$ cat src/rtl/bcd_stopwatch_counter_if.sv
// Control/status bundle for bcd_stopwatch_counter: pulse controls in, packed BCD and flags out.
interface bcd_stopwatch_counter_if #(
  parameter int unsigned DIGITS = 4
);
  logic                  run_toggle;
  logic                  clear;
  logic                  dir;
  logic                  lap;
  logic [4*DIGITS-1:0]   bcd;
  logic                  running;
  logic                  tick;
  logic                  wrap;

  modport master (
    output run_toggle, clear, dir, lap,
    input  bcd, running, tick, wrap
  );

  modport slave (
    input  run_toggle, clear, dir, lap,
    output bcd, running, tick, wrap
  );
endinterface

$ cat src/rtl/bcd_stopwatch_counter.sv
// Multi-digit BCD up/down stopwatch counter with prescaler, run/pause/clear and wrap flag.
// Optional lap display hold is built only when STOPWATCH_LAP_EN is defined.
module bcd_stopwatch_counter #(
  parameter int unsigned         DIV     = 10_000_000,
  parameter int unsigned         DIGITS  = 4,
  parameter logic [4*DIGITS-1:0] MAX_BCD = {DIGITS{4'h9}}
) (
  input  logic                    clk,
  input  logic                    rst_n,
  bcd_stopwatch_counter_if.slave  bus
);

  localparam int unsigned     PW         = $clog2(DIV);
  localparam int unsigned     CW         = 4 * DIGITS;
  localparam logic [PW-1:0]   PRESC_LAST = PW'(DIV - 1);

  typedef enum logic [1:0] {StIdle, StRun, StPause} state_e;

  state_e          r_state, w_state_next;
  logic [PW-1:0]   r_presc, w_presc_next;
  logic [CW-1:0]   r_count, w_count_next, w_count_step;
  logic            w_step, w_wrap_step;
  logic            r_running, r_tick, r_wrap;

  always_comb begin
    w_state_next = r_state;
    if (bus.clear) begin
      w_state_next = StIdle;
    end else if (bus.run_toggle) begin
      unique case (r_state)
        StIdle:  w_state_next = StRun;
        StRun:   w_state_next = StPause;
        StPause: w_state_next = StRun;
        default: w_state_next = StIdle;
      endcase
    end
  end

  // clear suppresses a coincident step, so tick/wrap stay low on that edge
  assign w_step = (r_state == StRun) && (r_presc == PRESC_LAST) && !bus.clear;

  always_comb begin
    w_presc_next = r_presc;
    if (bus.clear) begin
      w_presc_next = '0;
    end else if (r_state == StRun) begin
      w_presc_next = (r_presc == PRESC_LAST) ? '0 : r_presc + PW'(1);
    end
  end

  // Digit-serial carry/borrow chain; the count never passes through binary
  always_comb begin
    logic w_carry;
    w_count_step = r_count;
    w_wrap_step  = 1'b0;
    w_carry      = 1'b1;
    if (!bus.dir) begin
      if (r_count == MAX_BCD) begin
        w_count_step = '0;
        w_wrap_step  = 1'b1;
      end else begin
        for (int i = 0; i < int'(DIGITS); i++) begin
          if (w_carry) begin
            if (r_count[4*i +: 4] == 4'd9) begin
              w_count_step[4*i +: 4] = 4'd0;
            end else begin
              w_count_step[4*i +: 4] = r_count[4*i +: 4] + 4'd1;
              w_carry                = 1'b0;
            end
          end
        end
      end
    end else begin
      if (r_count == '0) begin
        w_count_step = MAX_BCD;
        w_wrap_step  = 1'b1;
      end else begin
        for (int i = 0; i < int'(DIGITS); i++) begin
          if (w_carry) begin
            if (r_count[4*i +: 4] == 4'd0) begin
              w_count_step[4*i +: 4] = 4'd9;
            end else begin
              w_count_step[4*i +: 4] = r_count[4*i +: 4] - 4'd1;
              w_carry                = 1'b0;
            end
          end
        end
      end
    end
  end

  always_comb begin
    w_count_next = r_count;
    if (bus.clear) begin
      w_count_next = '0;
    end else if (w_step) begin
      w_count_next = w_count_step;
    end
  end

  always_ff @(posedge clk or negedge rst_n) begin
    if (!rst_n) begin
      r_state   <= StIdle;
      r_presc   <= '0;
      r_count   <= '0;
      r_running <= 1'b0;
      r_tick    <= 1'b0;
      r_wrap    <= 1'b0;
    end else begin
      r_state   <= w_state_next;
      r_presc   <= w_presc_next;
      r_count   <= w_count_next;
      r_running <= (w_state_next == StRun);
      r_tick    <= w_step;
      r_wrap    <= w_step & w_wrap_step;
    end
  end

  assign bus.running = r_running;
  assign bus.tick    = r_tick;
  assign bus.wrap    = r_wrap;

`ifdef STOPWATCH_LAP_EN
  logic            r_hold_en, w_hold_en_next;
  logic [CW-1:0]   r_hold, w_hold_next, r_bcd;

  always_comb begin
    w_hold_en_next = r_hold_en;
    w_hold_next    = r_hold;
    if (bus.clear) begin
      w_hold_en_next = 1'b0;
    end else if (bus.lap) begin
      w_hold_en_next = !r_hold_en;
      if (!r_hold_en) begin
        w_hold_next = r_count;
      end
    end
  end

  always_ff @(posedge clk or negedge rst_n) begin
    if (!rst_n) begin
      r_hold_en <= 1'b0;
      r_hold    <= '0;
      r_bcd     <= '0;
    end else begin
      r_hold_en <= w_hold_en_next;
      r_hold    <= w_hold_next;
      r_bcd     <= w_hold_en_next ? w_hold_next : w_count_next;
    end
  end

  assign bus.bcd = r_bcd;
`else
  assign bus.bcd = r_count;
`endif

endmodule

$ cat src/flat_wrapper.sv
// flat-port wrapper written by rule: the top's interface ports become plain ports
module bcd_stopwatch_counter_flat 
#(
  parameter int unsigned         DIV     = 10_000_000,
  parameter int unsigned         DIGITS  = 4,
  parameter logic [4*DIGITS-1:0] MAX_BCD = {DIGITS{4'h9}}
)
  (clk, rst_n, bus_run_toggle, bus_clear, bus_dir, bus_lap, bus_bcd, bus_running, bus_tick, bus_wrap);
  bcd_stopwatch_counter_if #(.DIGITS(DIGITS)) bus_i ();
  input  logic clk;
  input  logic rst_n;
  input wire logic [$bits(bus_i.run_toggle)-1:0] bus_run_toggle;
  input wire logic [$bits(bus_i.clear)-1:0] bus_clear;
  input wire logic [$bits(bus_i.dir)-1:0] bus_dir;
  input wire logic [$bits(bus_i.lap)-1:0] bus_lap;
  output wire logic [$bits(bus_i.bcd)-1:0] bus_bcd;
  output wire logic [$bits(bus_i.running)-1:0] bus_running;
  output wire logic [$bits(bus_i.tick)-1:0] bus_tick;
  output wire logic [$bits(bus_i.wrap)-1:0] bus_wrap;
  assign bus_i.run_toggle = bus_run_toggle;
  assign bus_i.clear = bus_clear;
  assign bus_i.dir = bus_dir;
  assign bus_i.lap = bus_lap;
  assign bus_bcd = bus_i.bcd;
  assign bus_running = bus_i.running;
  assign bus_tick = bus_i.tick;
  assign bus_wrap = bus_i.wrap;
  bcd_stopwatch_counter #(.DIV(DIV), .DIGITS(DIGITS), .MAX_BCD(MAX_BCD)) u_core (.clk(clk), .rst_n(rst_n), .bus(bus_i));
endmodule
$ cat config.mk
export PLATFORM = ihp-sg13g2
export DESIGN_NAME = bcd_stopwatch_counter_flat
export DESIGN_NICKNAME = d
export VERILOG_FILES = /design/src/rtl/bcd_stopwatch_counter_if.sv /design/src/rtl/bcd_stopwatch_counter.sv /design/src/flat_wrapper.sv
export SDC_FILE = /design/constraint.sdc
export NUM_CORES = 1
export LEC_CHECK = 0
export CAP_MARGIN = 20
export CORE_UTILIZATION = 60
export DETAILED_ROUTE_END_ITERATION = 12
export DONT_BUFFER_PORTS = 1
export PLACE_DENSITY = 0.78
export SETUP_SLACK_MARGIN = 0.05
export SYNTH_ARGS = -nofsm -noshare
export SYNTH_HDL_FRONTEND = slang
export SYNTH_SLANG_ARGS = --single-unit
$ cat constraint.sdc
create_clock -name clk -period 2 [get_ports clk]
set_input_delay 0.5 -clock clk [delete_from_list [all_inputs] [get_ports clk]]
set_output_delay 0.5 -clock clk [all_outputs]
set_load 0.05 [all_outputs]
# [Word-level counts from Yosys, hierarchy flattened]
# Cells that the tools add are included.
[totals] regBits=45 wordCells=99
[classes] n_addsub=9 eq_ne=12 muxes=50 n_bitwise=1 reduce_logical=18
[ops] operator="$mux W16" n=5
[ops] operator="$mux W24" n=3
[ops] operator="$mux W4" n=14
[ops] operator="$mux W1" n=25
[ops] operator="$add A24 B1 Y24 const B" n=1
[ops] operator="$eq A24 B24 Y1 const B" n=1
[ops] operator="$add A4 B1 Y4 const B" n=4
[ops] operator="$eq A16 B16 Y1 const B" n=1
[ops] operator="$eq A4 B4 Y1 const B" n=4
[ops] operator="$logic_not A16 Y1" n=1
[ops] operator="$logic_not A4 Y1" n=4
[ops] operator="$sub A4 B1 Y4 const B" n=4
[ops] operator="$ne A4 B2 Y1 const B" n=3
[ops] operator="$reduce_bool A4 Y1" n=3
[ops] operator="$reduce_and A3 Y1" n=3
[ops] operator="$eq A2 B1 Y1 const B" n=2
[ops] operator="$mux W2" n=2
[ops] operator="$pmux W2 S2" n=1
[ops] operator="$reduce_bool A2 Y1" n=2
[ops] operator="$eq A2 B2 Y1 const B" n=1
[ops] operator="$logic_and A1 B1 Y1" n=2
[ops] operator="$logic_not A2 Y1" n=1
[ops] operator="$reduce_or A2 Y1" n=1
[ops] operator="$and A1 B1 Y1" n=1
[ops] operator="$logic_not A1 Y1" n=1

# [Longest topological paths before layout]
# Gate-level depths: netlist (run 1).
[depth] word_depth=15 mapped_depth=7 depth_no_buf=5

# [Worst setup path before layout (run 1)]
# No wires, ideal clock.
[synth_path] kind="input port to flip-flop" from="in bus_dir" to="reg u_core.r_count[5] (netlist: u_core.bus.bcd[5])" setup_time_ns=0.138 arrival_time_ns=1.303 slack_ns=0.558 stages=6 path_buffers=1 path_cell_list="buf_1 > nor2b_1 > a22oi_1 > nor2b_1 > a21oi_1 > nor4_1"
[synth_between] elab_chain_cells=3 word_cells_on_any_way=6 cone_classes="eq/ne (1); mux (3); reduce/logical (2)"
[synth_lines] element="start: declaration" line="flat_wrapper.sv:14" source="input wire logic [$bits(bus_i.dir)-1:0] bus_dir;"
[synth_lines] element="$mux W16" line="bcd_stopwatch_counter.sv:57" source="if (!bus.dir) begin"
[synth_lines] element="$mux W16" line="bcd_stopwatch_counter.sv:96" source="end else if (w_step) begin"
[synth_lines] element="$mux W16" line="bcd_stopwatch_counter.sv:94" source="if (bus.clear) begin"
[synth_lines] element="end signal: assignment" line="bcd_stopwatch_counter.sv:112" source="r_count <= w_count_next;"
[synth_lines] element="end: declaration" line="bcd_stopwatch_counter.sv:21" source="logic [CW-1:0] r_count, w_count_next, w_count_step;"
# Several ways; a longest one is shown, not always the timed one. The select of a mux whose other input is x is not followed.
# A chain may end at the register's enable or synchronous reset.

# [Final worst setup path (run 1)]
[layout_path] from="reg u_core.r_presc[0]" to="reg u_core.r_count[10] (netlist: u_core.bus.bcd[10])"
[layout_between] elab_chain_cells=5
[layout_lines] element="start: declaration" line="bcd_stopwatch_counter.sv:20" source="logic [PW-1:0] r_presc, w_presc_next;"
[layout_lines] element="start signal: assignment" line="bcd_stopwatch_counter.sv:111" source="r_presc <= w_presc_next;"
[layout_lines] element="$eq A24 B24 Y1" line="bcd_stopwatch_counter.sv:40" source="assign w_step = (r_state == StRun) && (r_presc == PRESC_LAST) && !bus.clear;"
[layout_lines] element="$logic_and A1 B1 Y1 (2 in series)" line="bcd_stopwatch_counter.sv:40"
[layout_lines] element="$reduce_bool A2 Y1 (no source line)"
[layout_lines] element="$reduce_and A3 Y1 (no source line)"
# Every way passes these cells.

==> impl_table.tex, run 1 <==
\begin{tabular}{lr}
\hline
Metric & Value \\
\hline
\multicolumn{2}{l}{\textbf{Status}} \\
Outcome & completed \\
\multicolumn{2}{l}{\textbf{GRT}} \\
Pin count of the biggest net entering global routing & 51 \\
Initial antenna violation count & 0 \\
Remaining global-route overflow & 0 \\
First-pass GRT wire length & around 14000 um \\
Global Route Usage Sum & 7.57\% \\
Vias in the first global route & approximately 2400 \\
\multicolumn{2}{l}{\textbf{Flow run}} \\
Maxcap violations & 0 \\
\multicolumn{2}{l}{\textbf{Logic synthesis}} \\
Commonest cells post-synth & sg13g2\_dfrbpq\_1, sg13g2\_nor2\_1, sg13g2\_nand3\_1, sg13g2\_o21ai\_1 \\
Average footprint of a synthesized cell & $\sim$15 sq um \\
Flip-flop cell with the highest count after synthesis & sg13g2\_dfrbpq\_1 \\
Cell type contributing the most total cell area after synthesis & sg13g2\_dfrbpq\_1 \\
Netlist cell types & 30 \\
Register area share after synthesis & 42.4\% \\
Post-synth design cell area & roughly 0.0052 sq mm \\
Number of standard cells after synthesis & around 350 \\
Net Count, Synth & 354 \\
\#FFs+latches synth & 45 \\
Yosys warns & 1 \\
Synth top area share & a little over two fifths \\
Most common cell in the netlist & sg13g2\_dfrbpq\_1 \\
Dominant cells by area after synthesis & sg13g2\_dfrbpq\_1, sg13g2\_nor2\_1, sg13g2\_nand3\_1 \\
\multicolumn{2}{l}{\textbf{Worst setup path}} \\
Kind of capture point of the worst setup path & flip-flop \\
Critical path's most frequent cell & sg13g2\_nand4\_1 \\
CP startpoint & u\_core.r\_presc[0]\$\_DFFE\_PN0P\_ \\
CP max stage delay & 0.36 ns \\
Cell type group with the largest total delay on the critical path & simple AND/OR/NAND/NOR gates \\
Source of the worst register-to-register timing path & u\_core.r\_presc[0]\$\_DFFE\_PN0P\_ \\
Critical path arrival & between 1.5 and 2 ns \\
Required time of the critical path & approximately 2.1 ns \\
Cell with the largest stage delay on the worst path & sg13g2\_nand4\_1 \\
Type of origin of the critical path & flip-flop \\
Crit Path Max Fanout & 6 \\
Critical path, cell by cell & nand4\_1 > nor3\_2 > and3\_2 > nand4\_1 > mux2\_1 \\
WP buf/inv & 0 \\
Critical path class & reg -> reg \\
\multicolumn{2}{l}{\textbf{Die}} \\
DIE HEIGHT & about 130 um \\
Boundary pin count & 25 \\
\# rows & 24 \\
Tapcells & 0 \\
Core Box Area & 0.00840 sq mm \\
Initial cell density of the core & roughly three fifths \\
Die Span X & $\sim$130 um \\
Area enclosed by the die boundary & roughly 0.016 sq mm \\
\multicolumn{2}{l}{\textbf{STA}} \\
Max-slew violation count & 0 \\
Final setup TNS & 0 ns \\
Layout Skew & $\sim$0.0066 ns \\
RSZ-0062 raised after global routing & no \\
Relative slew margins & a little over four fifths \\
Post-route clock period utilization & a little over 80\% \\
Final hold violation count & 0 \\
Max-fanout violation count & 0 \\
Least-Margin Pin Slew & $\sim$0.39 ns \\
Number of failing setup endpoints in the final timing report & 0 \\
Highest clock rate & around 610 MHz \\
Crit path time final & between 1.5 and 2 ns \\
\multicolumn{2}{l}{\textbf{Clocking}} \\
Buffer type at the clock tree root & sg13g2\_buf\_4 \\
Number of buffers between clock root and the deepest sink & 2 \\
Hold buffers post-CTS & 0 \\
Number of H-tree branching levels & 3 \\
Worst-skew pair later-pin latency & about 0.23 ns \\
Post-CTS setup buffer count & 0 \\
Clk pin slew, worst setup/hold paths & around 0.050 ns \\
TritonCTS clock tree & built \\
Number of sinks driven by the clock tree & 45 \\
CTS-repair resized insts & 0 \\
Number of clock buffers inserted by TritonCTS & 9 \\
\multicolumn{2}{l}{\textbf{Route}} \\
Number of nets with antenna violations after detailed routing & 0 \\
Number of DRC markers after the initial detailed-route iteration & approximately 190 \\
First-pass detailed-route iteration total & 4 \\
Post-detailed-route via-to-cell ratio & roughly 6.9 \\
Total routed wirelength & $\sim$8600 um \\
Final routed wire length divided by cell count & $\sim$24 um \\
Residual DRC & 0 \\
Number of vias after detailed routing & roughly 2400 \\
\multicolumn{2}{l}{\textbf{Pwr}} \\
Sequential fraction of design power & approximately 75\% \\
Clock network fraction of total power & between 20\% and 30\% \\
Total power density per cell area & 308 mW/mm\^{}2 \\
Internal power contribution & between 1 and 1.5 mW \\
Leakage power & between 200 and 250 nW \\
Portion of total power attributed to combinational logic & roughly 2.3\% \\
Switching component of the power & 0.228 mW \\
Sw frac & 13.9\% \\
Maximum vdd drop & 3.25 mV \\
\multicolumn{2}{l}{\textbf{Worst hold path}} \\
Type of the tightest min-delay check & in -> reg \\
Origin of the worst min-delay path & bus\_clear \\
\multicolumn{2}{l}{\textbf{Placement}} \\
Total of buffers placed on input and output ports & 0 \\
Area after detailed placement & about 0.0052 sq mm \\
Detailed Place HPWL & roughly 6000 um \\
Final Wtd Congestion & about 0.48 \\
\multicolumn{2}{l}{\textbf{Final layout}} \\
Fraction of layout cells with a size suffix above 1 & under 10\% \\
Post-route cell area & roughly 0.0053 sq mm \\
Final antenna diode count & 0 \\
Nets & between 300 and 400 \\
Final core utilization & between 60\% and 70\% \\
Area delta synth->final & 2.20\% \\
\hline
\end{tabular}
state kept, by name, indices dropped and copies added (netlist names):
signal,count
u_core.r_state,2
u_core.r_presc,24
u_core.bus.running,1
u_core.bus.wrap,1
u_core.bus.tick,1
u_core.bus.bcd,16
placed cells by master, fill, tap and decap left out:
master and instances:
sg13g2_nand3b_1 11, sg13g2_nand2_1 18, sg13g2_a221oi_1 4, sg13g2_buf_4 9
sg13g2_or4_1 2, sg13g2_buf_1 17, sg13g2_a21oi_1 19, sg13g2_inv_1 11
sg13g2_xor2_1 13, sg13g2_o21ai_1 22, sg13g2_nor4_1 10, sg13g2_nor2_1 40
sg13g2_nand3_1 24, sg13g2_mux2_1 4, sg13g2_nor4_2 2, sg13g2_nor2b_1 11
sg13g2_or2_1 4, sg13g2_and4_1 6, sg13g2_nor3_2 1, sg13g2_nor3_1 12
sg13g2_or3_1 3, sg13g2_and3_1 5, sg13g2_a21o_1 2, sg13g2_dfrbpq_1 45
sg13g2_nand2b_1 17, sg13g2_and3_2 1, sg13g2_and2_1 7, sg13g2_a22oi_1 6
sg13g2_xnor2_1 14, sg13g2_nand4_1 16
path summary, 6_finish.rpt:
path / endpoint / slack (ns) / depth (start not counted)
worst max-delay path: u_core.bus.bcd[10]$_DFFE_PN0P_ / 0.36 / 5
worst min-delay path: u_core.bus.bcd[7]$_DFFE_PN0P_ / 0.32 / 1
worst max register to register: u_core.bus.bcd[10]$_DFFE_PN0P_ / 0.36 / 5
worst min register to register: u_core.r_presc[12]$_DFFE_PN0P_ / 0.32 / 2
max in group asynchronous: u_core.r_presc[15]$_DFFE_PN0P_ / 1.60 / 0
min in group asynchronous: u_core.bus.bcd[5]$_DFFE_PN0P_ / 0.37 / 0
power groups by stage:
stage | Clock [mW] | Sequential (mW) | Combinational, mW
after floorplan | 0 | 1.25 | 0.0413
after global placement | 0 | 1.25 | 0.0357
after detailed placement | 0 | 1.25 | 0.0368
after CTS | 0.375 | 1.23 | 0.0370
after global routing | 0.412 | 1.23 | 0.0415
final | 0.368 | 1.23 | 0.0375
per-stage QoR:
stage	hold WS, ns	setup slack, ns	power, mW	std cells
finish	0.319	0.360	1.64	356
global route	0.305	0.226	1.69	356
CTS	0.319	0.355	1.65	356
detailed placement	0.312	0.378	1.29	344
global placement	0.309	0.434	1.29	344
floorplan	0.292	0.558	1.29	348
kinds of logic after synthesis:
group | share of synthesized area [%]
flops | 42.4
compound gates | 10.0
buf+inv | 3.84
xor+xnor | 7.53
simple gates | 34.9
mux | 1.39
layer usage:
layer   routed length [um]  up-vias  global-route usage [%]
Metal5                   0        -                       0
Metal4                 222        0                       0
Metal3                4000       51                    12.3
Metal2                4370     1116                    18.7
Metal1                   -     1279                       -
area by class of cell:
| class | instances | area [sq um] |
|---|---|---|
| Clock buffer | 9 | 131 |
| Multi-Input combinational cell | 274 | 2800 |
| Sequential cell | 45 | 2200 |
| Fill cell | 440 | 3090 |
| Inverter | 8 | 43.5 |
| Timing Repair Buffer | 17 | 123 |
| Clock inverter | 3 | 16.3 |
Power figures use the tool's default switching activity.
==> inputs of run 2 (changes only) <==
--- a/config.mk
+++ b/config.mk
@@ -5,11 +5,12 @@
 export SDC_FILE = /design/constraint.sdc
 export NUM_CORES = 1
 export LEC_CHECK = 0
+export ABC_AREA = 1
 export CAP_MARGIN = 20
 export CORE_UTILIZATION = 60
 export DETAILED_ROUTE_END_ITERATION = 12
 export DONT_BUFFER_PORTS = 1
-export PLACE_DENSITY = 0.78
+export PLACE_DENSITY = 0.79
 export SETUP_SLACK_MARGIN = 0.05
 export SYNTH_ARGS = -nofsm -noshare
 export SYNTH_HDL_FRONTEND = slang
==> constraint.sdc (replaced) <==
create_clock -name clk -period 1.6 [get_ports clk]
set_input_delay 0.4 -clock clk [delete_from_list [all_inputs] [get_ports clk]]
set_output_delay 0.4 -clock clk [all_outputs]
set_load 0.05 [all_outputs]
==> impl_table.tex, run 2 <==
\begin{tabular}{lr}
\hline
Metric & Value \\
\hline
\multicolumn{2}{l}{\textbf{Route}} \\
Metal2 wire length & about 4300 um \\
Detailed-routed wire length on Metal3 & between 3000 and 4000 um \\
Final routed wire length divided by cell count & roughly 21 um \\
Total routed wirelength & 7780 um \\
Metal4 routed WL & roughly 250 um \\
Post-detailed-route via-to-cell ratio & 6.16 \\
Number of nets with antenna violations after detailed routing & 0 \\
Residual DRC & 0 \\
Number of DRC markers after the initial detailed-route iteration & approximately 140 \\
First-pass detailed-route iteration total & 4 \\
Number of vias after detailed routing & roughly 2300 \\
\multicolumn{2}{l}{\textbf{Pwr}} \\
Maximum vdd drop & 4.30 mV \\
Sequential fraction of design power & between 60\% and 70\% \\
Total power density per cell area & roughly 570 mW/mm\^{}2 \\
Switching component of the power & a little under 0.8 mW \\
Internal power contribution & 2.05 mW \\
Clock network fraction of total power & 16.3\% \\
Sw frac & $\sim$28\% \\
Portion of total power attributed to combinational logic & about 22\% \\
Leakage power & $\sim$170 nW \\
\multicolumn{2}{l}{\textbf{Logic synthesis}} \\
Cell type contributing the most total cell area after synthesis & sg13g2\_dfrbpq\_1 \\
Synth top area share & a little under half \\
\#FFs+latches synth & 45 \\
Yosys warns & 1 \\
Post-synth design cell area & around 0.0047 sq mm \\
Number of standard cells after synthesis & 343 \\
Flip-flop cell with the highest count after synthesis & sg13g2\_dfrbpq\_1 \\
Register area share after synthesis & between 40\% and 50\% \\
Commonest cells post-synth & sg13g2\_nand2\_1, sg13g2\_nor2\_1, sg13g2\_dfrbpq\_1, sg13g2\_inv\_1, sg13g2\_o21ai\_1 \\
Dominant cells by area after synthesis & sg13g2\_dfrbpq\_1, sg13g2\_nand2\_1, sg13g2\_nor2\_1 \\
Average footprint of a synthesized cell & about 14 sq um \\
Most common cell in the netlist & sg13g2\_nand2\_1 \\
Netlist cell types & 24 \\
Net Count, Synth & 349 \\
\multicolumn{2}{l}{\textbf{STA}} \\
RSZ-0062 raised after global routing & no \\
Max-fanout violation count & 0 \\
Max-slew violation count & 0 \\
Highest clock rate & about 700 MHz \\
Final setup TNS & 0 ns \\
Least-Margin Pin Slew & 0.318 ns \\
Final hold violation count & 0 \\
Relative slew margins & 87.3\% \\
Post-route clock period utilization & between 80\% and 90\% \\
Number of failing setup endpoints in the final timing report & 0 \\
Crit path time final & roughly 1.4 ns \\
Layout Skew & roughly 0.0084 ns \\
\multicolumn{2}{l}{\textbf{GRT}} \\
Remaining global-route overflow & 0 \\
Global Route Usage Sum & $\sim$7.2\% \\
First-pass GRT wire length & 12800 um \\
Initial antenna violation count & 0 \\
Pin count of the biggest net entering global routing & 46 \\
Vias in the first global route & between 2000 and 2500 \\
\multicolumn{2}{l}{\textbf{Worst setup path}} \\
Type of origin of the critical path & flip-flop \\
Critical path, cell by cell & buf\_1 > nand3\_1 > inv\_1 > a21oi\_1 > nor3\_1 > nand2\_2 > inv\_1 > nand2\_1 > a22oi\_1 \\
Required time of the critical path & $\sim$1.7 ns \\
Critical path class & reg -> reg \\
CP max stage delay & approximately 0.27 ns \\
Cell with the largest stage delay on the worst path & sg13g2\_buf\_1 \\
Kind of capture point of the worst setup path & flip-flop \\
Crit Path Max Fanout & 7 \\
Critical path's most frequent cell & sg13g2\_inv\_1 \\
Critical path arrival & between 1.5 and 2 ns \\
\multicolumn{2}{l}{\textbf{Status}} \\
Outcome & completed \\
\multicolumn{2}{l}{\textbf{Final layout}} \\
Fraction of layout cells with a size suffix above 1 & between 6 and 7\% \\
Flip-flop count of the largest register, all copies and words added & 24 \\
Most common library cell in the layout ignoring fill and taps & sg13g2\_nand2\_1 \\
Post-route cell area & 0.00498 sq mm \\
Register ranked first by flip-flop count & u\_core.r\_presc \\
Nets & $\sim$380 \\
Area delta synth->final & 6.44\% \\
Final antenna diode count & 0 \\
Leading cell types in the layout, fill and taps excluded & sg13g2\_nand2\_1, sg13g2\_nor2\_1, sg13g2\_inv\_1 \\
\multicolumn{2}{l}{\textbf{Placement}} \\
Total of buffers placed on input and output ports & 0 \\
Detailed Place HPWL & $\sim$5900 um \\
Final Wtd Congestion & approximately 0.48 \\
Area after detailed placement & 0.00480 sq mm \\
\multicolumn{2}{l}{\textbf{Clocking}} \\
Number of clock buffers inserted by TritonCTS & 9 \\
Worst-skew pair later-pin latency & $\sim$0.23 ns \\
Number of buffers between clock root and the deepest sink & 2 \\
Clk pin slew, worst setup/hold paths & around 0.05 ns \\
Number of H-tree branching levels & 3 \\
Post-CTS setup buffer count & 0 \\
CTS-repair resized insts & 0 \\
Buffer type at the clock tree root & sg13g2\_buf\_4 \\
Number of sinks driven by the clock tree & 45 \\
TritonCTS clock tree & built \\
Hold buffers post-CTS & 0 \\
\multicolumn{2}{l}{\textbf{Die}} \\
Die Span X & 123 um \\
\# rows & 22 \\
Tapcells & 0 \\
Area enclosed by the die boundary & approximately 0.015 sq mm \\
Initial cell density of the core & between 60\% and 70\% \\
Boundary pin count & 25 \\
DIE HEIGHT & around 120 um \\
Core Box Area & around 0.0073 sq mm \\
\multicolumn{2}{l}{\textbf{Flow run}} \\
Maxcap violations & 0 \\
\multicolumn{2}{l}{\textbf{Worst hold path}} \\
Type of the tightest min-delay check & in -> reg \\
\hline
\end{tabular}
==> run 2: changes by cell type in the layout (fill, tap and decap cells not counted), sizes merged, moves of 8 or more <==
cell / previous run / this run
o21ai: 22 / 32
inv: 11 / 48
nand4: 16 / 3
nor4: 12 / 3
nand3b: 11 / 2
xor2: 13 / 2
nand2b: 17 / 3
nand2: 18 / 58
buf: 26 / 34
nor2: 40 / 53
==> run 2: kinds of logic after synthesis <==
kind of cell              after synthesis  share of synthesized area, %
AOI/OAI and AO/OA                      64                          12.8
DFF                                    45                          47.2
xor gates and xnor gates               10                          3.11
and+or+nand+nor                       172                          30.6
buffers and inverters                  52                          6.37
==> run 2: worst paths after layout <==
check	endpoint	slack, ns	startpoint	cells after the start
max in group asynchronous	u_core.r_presc[18]$_DFFE_PN0P_	1.30	rst_n	0
setup reg to reg	u_core.bus.bcd[15]$_DFFE_PN0P_	0.18	u_core.bus.bcd[4]$_DFFE_PN0P_	9
hold reg to reg	u_core.r_state[0]$_DFF_PN0_	0.30	u_core.r_state[0]$_DFF_PN0_	1
hold / removal	u_core.r_presc[11]$_DFFE_PN0P_	0.23	bus_clear	1
min in group asynchronous	u_core.bus.bcd[5]$_DFFE_PN0P_	0.26	rst_n	0
setup / recovery	u_core.bus.bcd[15]$_DFFE_PN0P_	0.18	u_core.bus.bcd[4]$_DFFE_PN0P_	9
==> run 2: final cells by class <==
type | instances | area [sq um]
Fill cell | 363 | 2330
Inverter | 45 | 245
Timing Repair Buffer | 25 | 187
Sequential cell | 45 | 2200
Clock inverter | 3 | 16.3
Multi-Input combinational cell | 246 | 2190
Clock buffer | 9 | 131
==> run 2: power by group through the flow <==
stage	registers [mW]	clock network, mW	logic [mW]
after global routing	1.75	0.509	0.697
after floorplan	1.94	0	0.299
after detailed placement	1.76	0	0.624
after global placement	1.75	0	0.609
after CTS	1.74	0.473	0.629
final	1.74	0.461	0.634
==> run 2: worst max-delay path, delay by kind of cell (launching register included) <==
family,cells,cell delay [ns]
simple gates,4,0.49
buf+inv,3,0.43
flops,1,0.19
compound gates,2,0.18
==> run 2: per-stage QoR <==
stage	hold slack, ns	setup WS, ns	cells	utilization [%]	power, mW
global route	0.221	0.0576	373	68.1	2.95
floorplan	0.271	0.242	343	-	2.24
finish	0.228	0.177	373	68.1	2.83
global placement	0.290	0.198	361	65.7	2.36
detailed placement	0.291	0.161	361	65.7	2.38
CTS	0.230	0.135	373	67.8	2.84
==> run 2: layer usage <==
metal	GRT usage, %	up-vias	share of wire [%]
Metal1	-	1219	-
Metal2	19.7	1017	55
Metal3	10.5	61	42
Metal4	0	0	3.3
Metal5	0	-	0
==> inputs of run 3 (changes only) <==
--- a/config.mk
+++ b/config.mk
@@ -7,10 +7,9 @@
 export LEC_CHECK = 0
 export ABC_AREA = 1
 export CAP_MARGIN = 20
-export CORE_UTILIZATION = 60
+export CORE_UTILIZATION = 40
 export DETAILED_ROUTE_END_ITERATION = 12
 export DONT_BUFFER_PORTS = 1
-export PLACE_DENSITY = 0.79
 export SETUP_SLACK_MARGIN = 0.05
 export SYNTH_ARGS = -nofsm -noshare
 export SYNTH_HDL_FRONTEND = slang
==> impl_table.tex, run 3 (synthesis results as in run 2) <==
\begin{tabular}{lr}
\hline
Metric & Value \\
\hline
\multicolumn{2}{l}{\textbf{Final layout}} \\
Area delta synth->final & 7.26\% \\
Final antenna diode count & 0 \\
Fraction of layout cells with a size suffix above 1 & roughly 7.2\% \\
Post-layout instance count excluding filler cells & approximately 380 \\
Nets & approximately 380 \\
Most common library cell in the layout ignoring fill and taps & sg13g2\_nand2\_1 \\
Fillers & approximately 710 \\
Flip-flop count of the largest register, all copies and words added & 24 \\
Leading cell types in the layout, fill and taps excluded & sg13g2\_nand2\_1, sg13g2\_nor2\_1, sg13g2\_inv\_1 \\
Register ranked first by flip-flop count & u\_core.r\_presc \\
\multicolumn{2}{l}{\textbf{GRT}} \\
Initial antenna violation count & 0 \\
Remaining global-route overflow & 0 \\
Global Route Usage Sum & under 10\% \\
Pin count of the biggest net entering global routing & 46 \\
Vias in the first global route & 2234 \\
First-pass GRT wire length & between 10000 and 15000 um \\
\multicolumn{2}{l}{\textbf{Route}} \\
Number of nets with antenna violations after detailed routing & 0 \\
Number of DRC markers after the initial detailed-route iteration & approximately 180 \\
Residual DRC & 0 \\
Metal4 routed WL & 186 um \\
Final routed wire length divided by cell count & approximately 22 um \\
Number of vias after detailed routing & approximately 2300 \\
Detailed-routed wire length on Metal3 & 3500 um \\
Metal2 wire length & 4520 um \\
First-pass detailed-route iteration total & 4 \\
Total routed wirelength & 8210 um \\
Post-detailed-route via-to-cell ratio & approximately 6 \\
\multicolumn{2}{l}{\textbf{Die}} \\
Area enclosed by the die boundary & $\sim$0.02 sq mm \\
Boundary pin count & 25 \\
Core Box Area & between 0.01 and 0.015 sq mm \\
DIE HEIGHT & roughly 140 um \\
Tapcells & 0 \\
Die Span X & 143 um \\
Initial cell density of the core & approximately 41\% \\
\# rows & 28 \\
\multicolumn{2}{l}{\textbf{Worst setup path}} \\
Type of origin of the critical path & flip-flop \\
CP max stage delay & between 0.2 and 0.3 ns \\
Critical path class & reg -> reg \\
Cell with the largest stage delay on the worst path & sg13g2\_nor4\_1 \\
Critical path arrival & roughly 1.5 ns \\
Crit Path Max Fanout & 7 \\
Required time of the critical path & between 1.5 and 2 ns \\
Critical path, cell by cell & buf\_1 > nor4\_1 > nor2\_1 > nor3\_1 > nand2\_2 > inv\_1 > nand2\_1 > a22oi\_1 \\
Kind of capture point of the worst setup path & flip-flop \\
\multicolumn{2}{l}{\textbf{Clocking}} \\
Number of buffers between clock root and the deepest sink & 2 \\
Worst-skew pair later-pin latency & between 0.2 and 0.25 ns \\
Hold buffers post-CTS & 0 \\
Number of sinks driven by the clock tree & between 40 and 50 \\
Number of clock buffers inserted by TritonCTS & 9 \\
Clk pin slew, worst setup/hold paths & about 0.05 ns \\
Number of H-tree branching levels & 3 \\
TritonCTS clock tree & built \\
Buffer type at the clock tree root & sg13g2\_buf\_4 \\
\multicolumn{2}{l}{\textbf{Placement}} \\
Detailed Place HPWL & 6040 um \\
Total of buffers placed on input and output ports & 0 \\
Count of placed standard cells including taps & roughly 360 \\
Final Wtd Congestion & 0.482 \\
\multicolumn{2}{l}{\textbf{Worst hold path}} \\
Type of the tightest min-delay check & in -> reg \\
\multicolumn{2}{l}{\textbf{STA}} \\
Post-route clock period utilization & 87.2\% \\
Final setup TNS & 0 ns \\
Worst hold margin & approximately 0.22 ns \\
Layout Skew & approximately 0.0052 ns \\
Least-Margin Pin Slew & between 0.3 and 0.4 ns \\
RSZ-0062 raised after global routing & no \\
Relative slew margins & between 80 and 90\% \\
Max-slew violation count & 0 \\
Number of failing setup endpoints in the final timing report & 0 \\
Max-fanout violation count & 0 \\
Final hold violation count & 0 \\
Crit path time final & between 1 and 1.5 ns \\
Highest clock rate & slightly above 700 MHz \\
\multicolumn{2}{l}{\textbf{Pwr}} \\
Maximum vdd drop & a little over 10 mV \\
Total power density per cell area & approximately 570 mW/mm\^{}2 \\
Leakage power & around 410 nW \\
\multicolumn{2}{l}{\textbf{Flow run}} \\
Maxcap violations & 0 \\
\multicolumn{2}{l}{\textbf{Status}} \\
Outcome & completed \\
\hline
\end{tabular}
==> run 3: cell type report <==
cell class,instances,area [sq um],area share [%]
clock inverters,3,16.3,0.326
multi-input cells,246,2200,43.9
clock buffers,9,131,2.61
flip-flops and latches,45,2210,44.0
repair buffers,28,216,4.31
inverters,45,245,4.89
==> run 3: timing repair <==
action / in CTS / in global routing
setup buffers: 0 / 1
endpoints found under the setup margin: 0 / 18
resized for setup: 0 / 7
==> run 3: path summary, 6_finish.rpt <==
check	endpoint	cells past startpoint	from	slack, ns
setup / recovery	u_core.bus.bcd[15]$_DFFE_PN0P_	8	u_core.bus.bcd[9]$_DFFE_PN0P_	0.21
hold / removal	u_core.r_presc[8]$_DFFE_PN0P_	1	bus_clear	0.22
setup reg to reg	u_core.bus.bcd[15]$_DFFE_PN0P_	8	u_core.bus.bcd[9]$_DFFE_PN0P_	0.21
hold reg to reg	u_core.r_presc[11]$_DFFE_PN0P_	2	u_core.r_presc[11]$_DFFE_PN0P_	0.31
max in group asynchronous	u_core.r_presc[0]$_DFFE_PN0P_	0	rst_n	1.30
min in group asynchronous	u_core.bus.bcd[10]$_DFFE_PN0P_	0	rst_n	0.26
==> run 3: per-layer routing <==
layer	global-route usage, %	share of wire (%)
Metal5	0	0
Metal4	0	2.3
Metal3	9.02	43
Metal2	14.6	55
==> run 3: power breakdown <==
part	switching, mW	internal (mW)	total (mW)
sequential	0.0613	1.67	1.73
combinational	0.476	0.171	0.647
clock	0.256	0.212	0.469
==> run 3: through the flow <==
stage | total power, mW | utilization (%) | setup WS (ns) | area (sq um)
global route | 2.98 | 44.1 | 0.0358 | 5010
floorplan | 2.24 | - | 0.242 | 4670
CTS | 2.85 | 43.6 | 0.121 | 4970
finish | 2.85 | 44.1 | 0.205 | 5010
global placement | 2.37 | 42.3 | 0.143 | 4820
detailed placement | 2.39 | 42.3 | 0.150 | 4820
==> run 3: critical path, delay by kind of cell (launching register included) <==
kind	cells	cell delay [ns]
AND/OR/NAND/NOR	5	0.74
buffers and inverters	2	0.29
flip-flops	1	0.18
AO/OA/AOI/OAI	1	0.06
